[config.mk]
export PLATFORM = asap7
export DESIGN_NAME = svfloat_pack_arbiter
export DESIGN_NICKNAME = d
export VERILOG_FILES = /design/src/rtl/svfloat_pack_arbiter.sv
export SDC_FILE = /design/constraint.sdc
export NUM_CORES = 1
export LEC_CHECK = 0
export ABC_CLOCK_PERIOD_IN_PS = 2000
export BUFFER_PORTS_ARGS = -buffer_cell BUFx2_ASAP7_75t_R
export CAP_MARGIN = 15
export CORE_MARGIN = 1
export CORE_UTILIZATION = 62
export CORNER = BC
export DETAILED_ROUTE_END_ITERATION = 7
export PLACE_DENSITY_LB_ADDON = 0.1
export SLEW_MARGIN = 20
export SYNTH_ARGS = -nofsm -noshare
export SYNTH_HDL_FRONTEND = slang
export SYNTH_SLANG_ARGS = --single-unit
export TNS_END_PERCENT = 5
[constraint.sdc]
# times in ps, capacitances in fF
create_clock -name clk -period 2000 [get_ports clk]
set_clock_uncertainty 10 [all_clocks]
set_input_delay 100 -clock clk [delete_from_list [all_inputs] [get_ports clk]]
set_output_delay 100 -clock clk [all_outputs]
set_load 1 [all_outputs]
[src/rtl/svfloat_pack_arbiter.sv]
// Arbitrates N float-pack requests onto one shared svfloat_packer through a two-stage pipeline.
// Define SVFLOAT_PACK_ARB_ROUNDROBIN_EN for round-robin grants; the default build uses fixed priority.

package svfloat;

  typedef struct packed {
    logic        sign;
    logic [7:0]  exp;
    logic [22:0] man;
  } float32;

  typedef struct packed {
    logic        sign;
    logic [10:0] exp;
    logic [51:0] man;
  } float64;

endpackage

// Packs sign/unbiased exponent/fixed-point mantissa into an IEEE-style float.
// Rounds to nearest-even; results below the normal range flush to signed zero.
module svfloat_packer #(
  parameter type float  = svfloat::float32,
  parameter int  ewidth = 9,
  parameter int  width  = 46,
  parameter int  frac   = 23
) (
  input  logic                     is_inf,
  input  logic                     is_nan,
  input  logic                     is_zero,
  input  logic                     sign,
  input  logic signed [ewidth-1:0] exp,
  input  logic [width-1:0]         man,
  output float                     res
);

  localparam int fw   = $bits(float);
  localparam int fe   = (fw == 16) ? 5 : (fw == 64) ? 11 : 8;
  localparam int fm   = fw - 1 - fe;
  localparam int bias = (1 << (fe - 1)) - 1;
  localparam int emax = 2 * bias;

  int               lead;
  logic [width-2:0] norm;
  logic [fm-1:0]    mant;
  logic             guard;
  logic             sticky;
  logic             round_up;
  logic [fm:0]      mant_r;
  int               e_b;
  logic [fw-1:0]    bits;

  // NOTE: every variable is written on every path through this block, otherwise a latch is inferred.
  always_comb begin
    lead = 0;
    for (int i = 0; i < width; i++)
      if (man[i]) lead = i;

    // Leading one shifted out to the hidden-bit position; what remains is fraction, guard, sticky.
    norm     = (width - 1)'(man << (width - 1 - lead));
    mant     = norm[width-2 -: fm];
    guard    = norm[width-2-fm];
    sticky   = |norm[width-3-fm:0];
    round_up = guard & (sticky | mant[0]);
    mant_r   = {1'b0, mant} + {{fm{1'b0}}, round_up};
    e_b      = int'(exp) + lead - frac + bias + int'(mant_r[fm]);

    if (is_nan)
      bits = {sign, {fe{1'b1}}, 1'b1, {(fm-1){1'b0}}};
    else if (is_inf)
      bits = {sign, {fe{1'b1}}, {fm{1'b0}}};
    else if (is_zero || man == '0)
      bits = {sign, {(fw-1){1'b0}}};
    else if (e_b > emax)
      bits = {sign, {fe{1'b1}}, {fm{1'b0}}};
    else if (e_b < 1)
      bits = {sign, {(fw-1){1'b0}}};
    else
      bits = {sign, e_b[fe-1:0], mant_r[fm-1:0]};
  end

  assign res = bits;

endmodule

module svfloat_pack_arbiter #(
  parameter type float  = svfloat::float32,
  parameter int  ewidth = 9,
  parameter int  width  = 46,
  parameter int  frac   = 23,
  parameter int  ports  = 4
) (
  input  logic                         clk,
  input  logic                         rst_n,
  input  logic [ports-1:0]             req_valid,
  output logic [ports-1:0]             req_ready,
  input  logic [ports-1:0]             req_is_inf,
  input  logic [ports-1:0]             req_is_nan,
  input  logic [ports-1:0]             req_is_zero,
  input  logic [ports-1:0]             req_sign,
  input  logic [ports-1:0][ewidth-1:0] req_exp,
  input  logic [ports-1:0][width-1:0]  req_man,
  output logic                         res_valid,
  input  logic                         res_ready,
  output logic [$clog2(ports)-1:0]     res_id,
  output float                         res
);

  localparam int idw = $clog2(ports);

  logic                     v1;
  logic                     v2;
  logic                     adv1;
  logic                     adv2;
  logic                     load2;
  logic                     xfer;
  logic                     grant_any;
  logic [idw-1:0]           grant_id;

  logic [idw-1:0]           id1;
  logic                     s1_inf;
  logic                     s1_nan;
  logic                     s1_zero;
  logic                     s1_sign;
  logic signed [ewidth-1:0] s1_exp;
  logic [width-1:0]         s1_man;

  float                     pack_res;
  float                     res_q;
  logic [idw-1:0]           id2;

  assign adv2  = v2 && res_ready;
  assign load2 = v1 && (!v2 || adv2);
  assign adv1  = !v1 || load2;

`ifdef SVFLOAT_PACK_ARB_ROUNDROBIN_EN
  localparam logic [idw:0] ports_w = (idw + 1)'(ports);

  logic [idw-1:0]   ptr;
  logic [ports-1:0] rot;
  logic [idw-1:0]   off;
  logic [idw:0]     sum;

  // Rotate so the pointer's requester sits at bit 0, pick the lowest set bit, then rotate back.
  always_comb begin
    rot       = ports'({req_valid, req_valid} >> ptr);
    grant_any = 1'b0;
    off       = '0;
    for (int k = ports - 1; k >= 0; k--)
      if (rot[k]) begin
        grant_any = 1'b1;
        off       = k[idw-1:0];
      end
    sum      = {1'b0, ptr} + {1'b0, off};
    grant_id = (sum >= ports_w) ? idw'(sum - ports_w) : idw'(sum);
  end

  // NOTE: sequential state is updated with non-blocking assignments so every flop samples pre-edge values.
  always_ff @(posedge clk) begin
    if (!rst_n)
      ptr <= '0;
    else if (xfer)
      ptr <= (grant_id == idw'(ports - 1)) ? '0 : grant_id + 1'b1;
  end
`else
  always_comb begin
    grant_any = 1'b0;
    grant_id  = '0;
    for (int k = ports - 1; k >= 0; k--)
      if (req_valid[k]) begin
        grant_any = 1'b1;
        grant_id  = k[idw-1:0];
      end
  end
`endif

  // Gating with rst_n keeps the handshake quiet while the synchronous reset is held.
  assign xfer      = grant_any && adv1 && rst_n;
  assign req_ready = xfer ? (ports'(1) << grant_id) : '0;

  // NOTE: payload flops carry no reset; v1 alone decides whether their contents mean anything.
  always_ff @(posedge clk) begin
    if (xfer) begin
      id1     <= grant_id;
      s1_inf  <= req_is_inf[grant_id];
      s1_nan  <= req_is_nan[grant_id];
      s1_zero <= req_is_zero[grant_id];
      s1_sign <= req_sign[grant_id];
      s1_exp  <= req_exp[grant_id];
      s1_man  <= req_man[grant_id];
    end
  end

  svfloat_packer #(
    .float  (float),
    .ewidth (ewidth),
    .width  (width),
    .frac   (frac)
  ) u_packer (
    .is_inf  (s1_inf),
    .is_nan  (s1_nan),
    .is_zero (s1_zero),
    .sign    (s1_sign),
    .exp     (s1_exp),
    .man     (s1_man),
    .res     (pack_res)
  );

  always_ff @(posedge clk) begin
    if (!rst_n) begin
      v1    <= 1'b0;
      v2    <= 1'b0;
      res_q <= '0;
      id2   <= '0;
    end else begin
      if (xfer)
        v1 <= 1'b1;
      else if (load2)
        v1 <= 1'b0;

      if (load2) begin
        v2    <= 1'b1;
        res_q <= pack_res;
        id2   <= id1;
      end else if (adv2) begin
        v2 <= 1'b0;
      end
    end
  end

  assign res_valid = v2 && rst_n;
  assign res_id    = id2;
  assign res       = res_q;

endmodule

# [Yosys cells after proc, flatten, opt, wreduce, memory -nomap -nowiden]
# Index checks and enable logic that the tools add are counted.
[op_classes] n_reduce_logical=14 magnitude_cmp=3 shifts=2 n_bitwise=2 add_sub_neg=6 mux=75
[ops] cell="31-bit two-way mux" n=5
[ops] cell="46-bit binary-select mux with 2-bit select" n=1
[ops] cell="6-bit two-way mux" n=14
[ops] cell="5-bit two-way mux" n=16
[ops] cell="46-bit logical NOT" n=1
[ops] cell="46-bit two-way mux" n=1
[ops] cell="46-bit by 32-bit left shift with 45-bit output" n=1
[ops] cell="4-bit two-way mux" n=9
[ops] cell="32-bit by 2-bit adder with 32-bit output" n=1
[ops] cell="32-bit by 8-bit adder with 32-bit output, second input constant" n=1
[ops] cell="32-bit by 9-bit greater-than comparator with 1-bit output, second input constant" n=1
[ops] cell="32-bit by 2-bit < comparator with 1-bit output, second input constant" n=1
[ops] cell="32-bit by 6-bit subtractor with 32-bit output, second input constant" n=1
[ops] cell="23-bit by 1-bit adder with 24-bit output" n=1
[ops] cell="21-bit OR reduction" n=1
[ops] cell="9-bit binary-select mux with 2-bit select" n=1
[ops] cell="1-bit two-way mux" n=13
[ops] cell="2-bit two-way mux" n=6
[ops] cell="3-bit two-way mux" n=4
[ops] cell="9-bit by 7-bit adder with 10-bit output" n=1
[ops] cell="9-bit two-way mux" n=1
[ops] cell="1-bit binary-select mux with 2-bit select" n=4
[ops] cell="6-bit by 6-bit subtractor with 7-bit output, first input constant" n=1
[ops] cell="1-bit logical AND" n=5
[ops] cell="other kinds (7)" n=11
[word_totals] input_bits=243 output_inout_bits=39 word_cells=115 reg_bits=97

# [Logic depth before layout (Yosys ltp)]
# Gate-level depths: netlist of run 1.
[depth] depth_word=58 ltp_mapped=36

# [Cells and area by module]
# From an unflattened synthesis of run 1, not the netlist that was laid out.
[unflattened] hier_cells=1604 area_unflattened_um2=176.141
[modules_own_cells] mod="svfloat_pack_arbiter" n_inst=1 cells_each=766 area_each_um2=91.300
[modules_own_cells] mod="svfloat_packer" n_inst=1 cells_each=838 area_each_um2=84.841

# [Least setup slack after synthesis of run 1]
# No wires, ideal clock.
[synth_path] kind="register to register" start="register s1_man[2]" end="register res_q (netlist bit res[11])" synth_period_minus_slack_ps=762.3 path_stages_with_launch=33 setup_ps=10.1 required_time_ps=1979.9 slack_ps=1237.7 arrival_ps=742.2 cell_sequence="DFFHQNx1 -> AND2x4 -> OA211x2 -> OA211x2 -> OA211x2 -> OA211x2 -> OA211x2 -> OA21x2 -> AOI21x1 -> BUFx2 -> XNOR2x2 -> BUFx3 -> OA22x2 -> OR3x1 -> AO21x1 -> OR4x1 -> AO21x1 -> OR5x1 -> BUFx2 -> NOR3x1 -> NAND2x1 -> FAx1 -> AND2x2 -> FAx1 -> MAJx2 -> MAJx2 -> XNOR2x2 -> AND5x1 -> AND4x1 -> NOR2x1 -> BUFx2 -> AND3x1 -> AO33x2"
[synth_between] elab_chain_cells=57 elab_cells_between_ends=63
[synth_lines] item="start, declared" line_no="126" text="logic [width-1:0] s1_man;"
[synth_lines] item="start signal, assigned" line_no="190" text="s1_man <= req_man[grant_id];"
[synth_lines] item="2-bit two-way mux (2 in a row)" line_no="57" text="if (man[i]) lead = i;"
[synth_lines] item="3-bit two-way mux (4 in a row)" line_no="57"
[synth_lines] item="4-bit two-way mux (8 in a row)" line_no="57"
[synth_lines] item="5-bit two-way mux (16 in a row)" line_no="57"
[synth_lines] item="6-bit two-way mux (14 in a row)" line_no="57"
[synth_lines] item="6-bit by 6-bit subtractor with 7-bit output" line_no="60" text="norm = (width - 1)'(man << (width - 1 - lead));"
[synth_lines] item="46-bit by 32-bit left shift with 45-bit output" line_no="60"
[synth_lines] item="21-bit OR reduction" line_no="63" text="sticky = |norm[width-3-fm:0];"
[synth_lines] item="(+2 left out)"
[synth_lines] item="23-bit by 1-bit adder with 24-bit output" line_no="65" text="mant_r = {1'b0, mant} + {{fm{1'b0}}, round_up};"
[synth_lines] item="32-bit by 2-bit adder with 32-bit output" line_no="66" text="e_b = int'(exp) + lead - frac + bias + int'(mant_r[fm]);"
[synth_lines] item="32-bit by 2-bit < comparator with 1-bit output" line_no="76" text="else if (e_b < 1)"
[synth_lines] item="31-bit two-way mux" line_no="76"
[synth_lines] item="31-bit two-way mux" line_no="74" text="else if (e_b > emax)"
[synth_lines] item="31-bit two-way mux (*)" line_no="72" text="else if (is_zero || man == '0)"
[synth_lines] item="31-bit two-way mux (*)" line_no="70" text="else if (is_inf)"
[synth_lines] item="31-bit two-way mux (*)" line_no="68" text="if (is_nan)"
[synth_lines] item="end signal, assigned" line_no="223" text="res_q <= pack_res;"
[synth_lines] item="end, declared" line_no="129" text="float res_q;"
# Every way passes the cells marked *; elsewhere a longest branch is shown, timed or not.
# A chain may end at the register's enable or synchronous reset.

# [Final worst setup path of run 1]
[layout_path] start="register s1_man[5]" end="register res_q (netlist bit res[17])"
[layout_between] elab_chain_cells=54 elab_cells_between_ends=60
[layout_lines] item="3-bit two-way mux (3 in a row)" line_no="57"
[layout_lines] item="4-bit two-way mux (8 in a row)" line_no="57"
[layout_lines] item="5-bit two-way mux (16 in a row)" line_no="57"
[layout_lines] item="6-bit two-way mux (14 in a row)" line_no="57"
[layout_lines] item="6-bit by 6-bit subtractor with 7-bit output" line_no="60"
[layout_lines] item="46-bit by 32-bit left shift with 45-bit output" line_no="60"
[layout_lines] item="21-bit OR reduction" line_no="63"
[layout_lines] item="1-bit bitwise OR" line_no="64" text="round_up = guard & (sticky | mant[0]);"
[layout_lines] item="1-bit AND" line_no="64"
[layout_lines] item="23-bit by 1-bit adder with 24-bit output" line_no="65"
[layout_lines] item="32-bit by 2-bit adder with 32-bit output" line_no="66"
[layout_lines] item="32-bit by 2-bit < comparator with 1-bit output" line_no="76"
[layout_lines] item="31-bit two-way mux" line_no="76"
[layout_lines] item="31-bit two-way mux" line_no="74"
[layout_lines] item="31-bit two-way mux (*)" line_no="72"
[layout_lines] item="31-bit two-way mux (*)" line_no="70"
[layout_lines] item="31-bit two-way mux (*)" line_no="68"
# Marks and branches as above.

==> impl_results.md, run 1 <==
- Fraction of layout cells with a size suffix above 1: 0.458
- Core Box Area: 274 sq um
- # port buffers: ~280
- First-pass GRT wire length: 7200 microns
- Final max-slew violation count: 0
- CP delay by family, top: compound AO/OA/AOI/OAI gates
- Min cycle time layout: just over 900 ps
- Hold Slack: between 30 and 40 ps
- DIE HEIGHT: 18.7 microns
- I/O pin cnt: 282
- Worst Reg-to-Reg Cells: 29
- Hold_sp: v1$_SDFFE_PN0P_
- Area grow syn2layout: 9.89%
- Top sig layer: M7
- All-layer global routing usage: 0.159
- DRC: 0
- Synthesized flop and latch total: between 90 and 100
- Syn_nets: between 1500 and 2000
- Core Util, Final: 0.691
- Slowest stage cell, crit path: AO221x1
- Setup slack on the worst flop-to-flop path: 1068 ps
- Hold Path Depth: 1
- Setup tns final: 0 ps
- Finished Layout Cells: about 1800
- Crit path max fanout: 28
- Post-DP HPWL: between 3000 and 4000 microns
- Finished layout cell area: about 190 sq um
- Max cap viols: 0
- FF-to-FF Start: s1_man[5]$_DFFE_PP_
- Post-synth top flop: DFFHQNx1
- Routed wire per std cell: approximately 2.6 microns
- Power per cell area: around 2700 nW/um^2
- Detailed-router iteration count before antenna repair: 7
- Worst Setup Path Type: flip-flop to flip-flop
- TritonCTS clock tree: done
- NumNets Final: about 2000
- Post-synth ARST share: 0
- Die Area: 349 sq um
- Hold Crit Class: flip-flop to flip-flop
- Max Buffers Root-to-Sink: 2
- Worst Hold End: v2$_SDFFE_PN0P_
- H-tree levels: 3
- M4 routed WL: ~800 microns
- CTS root buffer: BUFx4
- Synth Warn #: 1
- 1st-iter DRT viols: between 700 and 800
- Post-CTS Setup Inserts: 0
- WP data arrival: between 900 and 1000 ps
- Crit Reg-Reg Endpoint: res[17]$_SDFFE_PN0P_
- Initial core utilization: 0.629
- Hold Vio Cnt, Final: 0
- Worst-path clk slew: between 20 and 30 ps
- Vias in the first global route: 14071
- Post-CTS resize count: 0
- Crit path buffers/inverters: 1
- Placed cells: about 1800
- Post-synthesis sequential area ratio: 0.164
- CP peak stage delay: between 70 and 80 ps
- Slew @ Worst Pin: roughly 180 ps
- RePlAce Congestion: 0.664
- Die Span X: 18.7 microns
- Overflow after GRT: 0
- Worst skew pair latency: 54 ps
- Syn Area/Cell: 0.110 sq um
- Sink Count: between 90 and 100
- Number of distinct library cells after synthesis: 48
- M2 Wirelength: about 1500 microns
- Placement Rows: between 60 and 70
- Critical Path Source Type: flip-flop
- Highest clock rate: ~1.1 GHz
- Setup Viol. Count Final: 0
- Critical Path Source: s1_man[5]$_DFFE_PP_
- RSZ-0062 raised after global routing: false
- Max IR drop VDD: 1.38 mV
- Post-synth top area cell: DFFHQNx1
- Placed Area: 186 sq um
- Vias per cell: roughly 8.7
- Post-Syn Instances: about 1600
- Status: finished, final reports clean
- Crit end category: flip-flop
- Total CTS buffers: 9
- Top post-synthesis cells by area: DFFHQNx1 16%, AO21x1 10%, AND2x2 9.5%, OA21x2 7.8%, AO221x1 6.9%
- Final worst path period share: 0.466
- Post-synth top area share: 0.164
- Mapped Area: 172 sq um
- Leak: between 100 and 150 nW
- Worst EP required: about 2000 ps
- Max-slew headroom: 0.443
- DRT Wirelength: between 4000 and 5000 microns
- Post-CTS Hold Fix Bufs: 0
- Largest net degree at the start of global routing: between 80 and 90
- Detailed-route via count: between 15000 and 20000
- Antenna viol nets, final: 0
- M3 Routed Length: around 2200 microns
- Diodes inserted: 0
==> layer usage <==
metal,track usage,vias to the layer above
M3,0.301,1671
M4,0.0630,269
M5,0.0579,6
M1,-,6059
M7,0.000489,-
M6,0.000178,2
M2,0.357,8052
==> Yosys cell counts (16+ instances only) <==
| cell | n |
|---|---|
| AO21x1 | 199 |
| AND2x2 | 187 |
| BUFx2 | 134 |
| OA21x2 | 131 |
| AND3x1 | 101 |
| DFFHQNx1 | 97 |
| NOR2x1 | 86 |
| AO221x1 | 82 |
| INVx1 | 81 |
| NAND2x1 | 65 |
| OR3x1 | 65 |
| OA211x2 | 55 |
| AO32x1 | 38 |
| AND4x1 | 33 |
| OR2x2 | 30 |
| OAI21x1 | 23 |
| XNOR2x2 | 21 |
| OA22x2 | 16 |
==> power by group <==
group          internal [W]  switching [W]
Sequential        0.0000870      0.0000197
Clock             0.0000214      0.0000318
Combinational      0.000173       0.000171
Total              0.000281       0.000223
==> registers in the layout, indices dropped and copies added (netlist names), 2 cells and up <==
register / count
s1_exp: 9
res_id: 2
id1: 2
s1_man: 46
res: 32
==> kinds of logic after synthesis <==
family                   Yosys count  share of synthesized area
XOR/XNOR                          32                     0.0299
buffers and inverters            228                     0.0845
AND/OR/NAND/NOR                  601                      0.315
adder cells (fa/ha/maj)            5                    0.00508
flip-flops                        97                      0.164
AO/OA/AOI/OAI                    605                      0.401
==> layout by cell type (no fill, tap or decap), types with 65 or more instances in the layout <==
master	Yosys	layout
AO21x1	199	199
NAND2x1	65	65
AND2x2	187	187
OR3x1	65	65
NOR2x1	86	86
INVx1	81	81
AO221x1	82	82
OA21x2	131	131
AND3x1	101	100
BUFx2	134	281
DFFHQNx1	97	97
==> worst register-to-register path: cells and delay by family (launching register included) <==
family          cells  stage delay, ps
buf+inv             1              64
simple gates       11             335
compound gates     12             343
xor+xnor            1              22
fa+ha+maj           4              98
flops               1              62
==> worst max path at each step <==
stage                                 to  slack, ps  depth (start not counted)
CTS                 res[17]$_SDFFE_PN0P_       1088                         30
detailed placement  res[21]$_SDFFE_PN0P_       1083                         31
finish              res[17]$_SDFFE_PN0P_       1068                         29
global placement    res[21]$_SDFFE_PN0P_       1097                         31
floorplan           res[11]$_SDFFE_PN0P_       1238                         32
global route        res[17]$_SDFFE_PN0P_       1053                         30
==> area by class of cell <==
cell class                 count  area (sq um)
sequential                    97          28.3
inverter                      81          3.54
timing repair buffer         289          21.5
clock inverter                 6          1.56
clock buffer                  10          1.36
fill                        1570          84.6
tap                          122          3.56
multi-input combinational   1243           130
==> metrics by stage <==
stage	setup WS, ps	total power (W)
after floorplan	1238	0.000406
after global placement	1097	0.000446
after detailed placement	1083	0.000447
after CTS	1088	0.000498
after global routing	1053	0.000515
final	1068	0.000504
Power figures use the tool's default switching activity.
==> run 2, diff against run 1 <==
- ABC_CLOCK_PERIOD_IN_PS: 2000 -> 880
- CORE_UTILIZATION: 62 -> 57
- clock period: 2000 -> 880 ps (I/O delays scaled with it)
==> run 2 against run 1 <==
Net effect: critical path depth grew 1; via count shrank 0.33%; first-iteration DRC count grew 5.2%; non-clock buffer count grew 19; cell area grew 0.96%; critical path type unchanged; final cell count grew 1.4%; largest power group unchanged.
==> impl_results.md, run 2 (same netlist as run 1, synthesis figures left out) <==
- TritonCTS clock tree: done
- First-pass GRT wire length: about 7200 microns
- Hold Vio Cnt, Final: 0
- Crit path buffers/inverters: 1
- Total CTS buffers: 9
- H-tree levels: 3
- Number of flip-flops under the largest register name: 46
- Max cap viols: 0
- Placed cells: ~1900
- Routed wire per std cell: approximately 2.6 microns
- Clock power frac: 0.104
- Worst skew pair latency: about 54 ps
- Worst Reg-to-Reg Cells: 30
- Int Power: approximately 0.00064 W
- Commonest non-fill, non-tap cell in the layout: BUFx2
- Part of the power in registers: 0.207
- DIE HEIGHT: 19.4 microns
- Worst-path clk slew: around 27 ps
- Initial core utilization: 0.575
- Die Area: 376 sq um
- Die Span X: 19.4 microns
- Sw frac: 0.442
- Detailed-route via count: 16006
- RSZ-0062 raised after global routing: false
- Post-DP HPWL: roughly 3900 microns
- Hold Crit Class: input port to flip-flop
- NumNets Final: roughly 2000
- Vias in the first global route: ~14000
- Antenna viol nets, final: 0
- Hold_sp: res_ready
- DRT Wirelength: between 4000 and 5000 microns
- Max-slew headroom: 0.426
- Vias per cell: 8.55
- All-layer global routing usage: 0.147
- RePlAce Congestion: 0.647
- Layout fillers: about 1700
- Leak: around 120 nW
- I/O pin cnt: 282
- Core Box Area: around 300 sq um
- Post-CTS resize count: 0
- Worst Hold End: v2$_SDFFE_PN0P_
- Worst EP required: just over 900 ps
- Critical path's most frequent cell: OA211x2
- Final Power: between 0.001 and 0.0015 W
- Diodes inserted: 0
- Most flops, register: s1_man
- Max IR drop VDD: 1.74 mV
- Final worst path period share: 0.953
- FF-to-FF Start: s1_man[2]$_DFFE_PP_
- Worst Setup Path Type: flip-flop to flip-flop
- Finished Layout Cells: approximately 1900
- 1st-iter DRT viols: slightly below 800
- Setup slack on the worst flop-to-flop path: around 42 ps
- Overflow after GRT: 0
- Largest net degree at the start of global routing: between 80 and 90
- WP data arrival: 881 ps
- Final max-slew violation count: 0
- Crit Reg-Reg Endpoint: res[17]$_SDFFE_PN0P_
- Sw power: roughly 0.00051 W
- Combinational power share: 0.688
- CP delay by family, top: compound AO/OA/AOI/OAI gates
- Power per cell area: approximately 6000 nW/um^2
- Crit path max fanout: 16
- Area grow syn2layout: 11.0%
- Sink Count: 97
- Setup Viol. Count Final: 0
- Setup tns final: 0 ps
- CP peak stage delay: roughly 57 ps
- CTS root buffer: BUFx4
- DRC: 0
- Status: finished, final reports clean
- Post-CTS Setup Inserts: 0
- Slowest stage cell, crit path: DFFHQNx1
- Slew @ Worst Pin: 184 ps
- Max Buffers Root-to-Sink: 2
- Placement Rows: 64
- Fraction of layout cells with a size suffix above 1: 0.464
- Most frequent cells in the layout: 282 x BUFx2, 199 x AO21x1, 187 x AND2x2, 131 x OA21x2, 100 x AND3x1
- Detailed-router iteration count before antenna repair: 4
- Crit end category: flip-flop
- Highest clock rate: 1.19 GHz
- Min cycle time layout: about 840 ps
- Critical Path Source Type: flip-flop
- Hold Path Depth: 4
- # port buffers: approximately 280
==> run 2: what timing repair did <==
item	4_1_cts	5_1_grt
hold endpoints to repair	1	0
endpoints found under the setup margin	0	0
hold buffers	1	0
==> run 2: worst min-delay path, stage by stage <==
cell,delay (ps)
BUFx2,10
BUFx2,12
OR2x2,16
AOI21x1,7
==> run 2: layout make-up <==
type	count	area, sq um	share of cell area
Multi-Input combinational cell	1243	130	0.678
Sequential cell	97	28.3	0.148
Timing Repair Buffer	308	23.0	0.120
Tap cell	128	3.73	0.0195
Inverter	81	3.54	0.0185
Clock inverter	6	1.68	0.00877
Clock buffer	10	1.36	0.00709
==> run 2: power by group through the flow <==
stage / registers, W / clock network, W / logic [W]
3_3_place_gp: 0.000244 / 0 / 0.000779
4_1_cts: 0.000238 / 0.000121 / 0.000781
5_1_grt: 0.000240 / 0.000126 / 0.000814
3_5_place_dp: 0.000244 / 0 / 0.000780
6_report: 0.000239 / 0.000120 / 0.000793
2_1_floorplan: 0.000221 / 0 / 0.000702
==> run 2: how the worst max path moves through the flow <==
stage	from	slack [ps]	cells after the start	end
CTS	s1_man[2]$_DFFE_PP_	55	30	res[17]$_SDFFE_PN0P_
floorplan	s1_man[2]$_DFFE_PP_	118	32	res[11]$_SDFFE_PN0P_
global route	s1_man[2]$_DFFE_PP_	26	31	res[21]$_SDFFE_PN0P_
detailed placement	s1_man[2]$_DFFE_PP_	52	31	res[21]$_SDFFE_PN0P_
global placement	s1_man[2]$_DFFE_PP_	64	31	res[21]$_SDFFE_PN0P_
finish	s1_man[2]$_DFFE_PP_	42	30	res[17]$_SDFFE_PN0P_
==> run 2: per-stage QoR <==
| step | utilization | instance area (sq um) | setup WS (ps) | hold slack [ps] |
|---|---|---|---|---|
| detailed placement | 0.628 | 188 | 51.7 | 29.0 |
| CTS | 0.638 | 191 | 55.3 | 8.56 |
| floorplan | - | 172 | 118 | 27.5 |
| finish | 0.638 | 191 | 41.7 | 11.9 |
| global route | 0.638 | 191 | 26.2 | 9.69 |
| global placement | 0.628 | 188 | 63.8 | 29.1 |
==> run 2: routing by layer <==
metal / share of wire / global-route usage / vias to the layer above / routed length (microns)
M4: 0.14 / 0.0545 / 239 / 671
M3: 0.46 / 0.283 / 1405 / 2220
M5: 0.061 / 0.0570 / 4 / 293
M2: 0.34 / 0.327 / 8259 / 1630
M1: - / - / 6097 / -
M6: 0.00042 / 0 / 2 / 2
M7: 0 / 0 / - / 0
==> run 3, diff against run 2 <==
- CORE_MARGIN: 1 -> 2.5
- CTS_CLUSTER_SIZE: default -> 30
==> run 3 against run 2 <==
Net effect: hold slack got worse by 0.35 ps; setup slack got worse by 4.3 ps; clock power decreased by 12%; clock-buffer cell count decreased by 1; die area increased by 33%; critical path type unchanged.
==> impl_results.md, run 3 (same netlist as run 1, synthesis figures left out) <==
- Antenna viol nets, final: 0
- Core Util, Final: 0.645
- Max-slew headroom: 0.419
- DRC: 0
- Status: finished, final reports clean
- NumNets Final: 1983
- Power per cell area: 5990 nW/um^2
- Max IR drop VDD: around 2.0 mV
- Initial core utilization: 0.584
- WP data arrival: 886 ps
- Hold Crit Class: input port to flip-flop
- Post-CTS resize count: 0
- Critical path's most frequent cell: OA211x2
- All-layer global routing usage: 0.123
- Min cycle time layout: roughly 840 ps
- Hold_sp: res_ready
- Finished layout cell area: approximately 190 sq um
- Setup slack on the worst flop-to-flop path: 37 ps
- Vias in the first global route: around 14000
- Overflow after GRT: 0
- RSZ-0062 raised after global routing: false
- FF-to-FF Start: s1_man[2]$_DFFE_PP_
- Crit path buffers/inverters: 1
- DIE HEIGHT: about 22 microns
- Leak: ~120 nW
- Worst EP required: ~920 ps
- Final max-slew violation count: 0
- First-pass GRT wire length: 7960 microns
- DRT Wirelength: roughly 5500 microns
- 1st-iter DRT viols: 776
- Placement Setup Slack: 47.5 ps
- Die Area: 501 sq um
- Highest clock rate: approximately 1.2 GHz
- I/O pin cnt: approximately 280
- Setup Viol. Count Final: 0
- Most flops, register: s1_man
- Number of flip-flops under the largest register name: 46
- Worst-path clk slew: about 27 ps
- CTS root buffer: BUFx4
- Slew @ Worst Pin: roughly 190 ps
- RePlAce Congestion: between 0.6 and 0.7
- Worst Setup Path Type: flip-flop to flip-flop
- Critical Path Source Type: flip-flop
- Max Buffers Root-to-Sink: 2
- H-tree levels: 3
- Most frequent cells in the layout: 282 x BUFx2, 199 x AO21x1, 187 x AND2x2, 131 x OA21x2, 100 x AND3x1
- Area grow syn2layout: 10.4%
- Placed Area: 188 sq um
- Final WS setup: 37.4 ps
- Hold Vio Cnt, Final: 0
- Critical Path Source: s1_man[2]$_DFFE_PP_
- Sink Count: just under 100
- CP delay by family, top: compound AO/OA/AOI/OAI gates
- Placement Rows: 63
- # port buffers: about 280
- Diodes inserted: 0
- Largest net degree at the start of global routing: just under 80
- Hold Path Depth: 4
- Hold Slack: about 12 ps
- Vias per cell: 8.73
- Die Span X: 22.4 microns
- Routed wire per std cell: between 2 and 3 microns
- Worst Hold End: v2$_SDFFE_PN0P_
- Post-DP HPWL: around 4400 microns
- Detailed-router iteration count before antenna repair: 6
- Crit path max fanout: 46
- CP peak stage delay: 57 ps
- Setup tns final: 0 ps
- Total CTS buffers: 9
- Core Box Area: just under 300 sq um
- Final worst path period share: 0.957
- Fraction of layout cells with a size suffix above 1: 0.463
- Worst skew pair latency: 54 ps
- TritonCTS clock tree: done
- Crit Reg-Reg Endpoint: res[17]$_SDFFE_PN0P_
- Worst Reg-to-Reg Cells: 30
- Slowest stage cell, crit path: DFFHQNx1
- Max cap viols: 0
- Post-CTS Setup Inserts: 0
- Detailed-route via count: around 16000
- Commonest non-fill, non-tap cell in the layout: BUFx2
- Crit end category: flip-flop
-- run 3: worst min-delay path: stages --
cell     delay, ps
BUFx2           10
BUFx2           12
OR2x2           16
AOI21x1          7
-- run 3: layout make-up --
cell class | count | area (sq um)
Timing Repair Buffer | 305 | 22.6
Clock inverter | 7 | 1.66
Sequential cell | 97 | 28.3
Fill cell | 1754 | 105
Tap cell | 126 | 3.67
Clock buffer | 9 | 0.919
Multi-Input combinational cell | 1243 | 130
Inverter | 81 | 3.54
-- run 3: report_power, final --
part / switching [W] / internal, W / leakage [nW] / total [W]
sequential: 0.0000409 / 0.000198 / 15.3 / 0.000239
combinational: 0.000400 / 0.000396 / 104 / 0.000796
clock: 0.0000707 / 0.0000342 / 1.51 / 0.000105
-- run 3: worst max path at each step --
| stage | depth (start not counted) | to |
|---|---|---|
| 2_1_floorplan | 32 | res[11]$_SDFFE_PN0P_ |
| 3_3_place_gp | 31 | res[21]$_SDFFE_PN0P_ |
| 3_5_place_dp | 31 | res[21]$_SDFFE_PN0P_ |
| 4_1_cts | 30 | res[17]$_SDFFE_PN0P_ |
| 5_1_grt | 31 | res[21]$_SDFFE_PN0P_ |
| 6_report | 30 | res[17]$_SDFFE_PN0P_ |
-- run 3: per-stage QoR --
step                      cells  total power (W)
after floorplan            1568         0.000923
after global placement     1851          0.00102
after detailed placement   1851          0.00102
after CTS                  1868          0.00112
after global routing       1868          0.00116
final                      1868          0.00114
-- run 3: repair_timing --
action,4_1_cts,5_1_grt
hold buffers,1,0
endpoints found under the hold margin,1,0
setup endpoints to repair,0,0
-- run 3: per-layer routing --
layer	part of all wire	wire, microns	GRT usage
M3	0.44	2410	0.228
M7	0	0	0
M4	0.18	966	0.0757
M6	0.0013	7	0
M5	0.068	373	0.0521
M2	0.31	1720	0.248
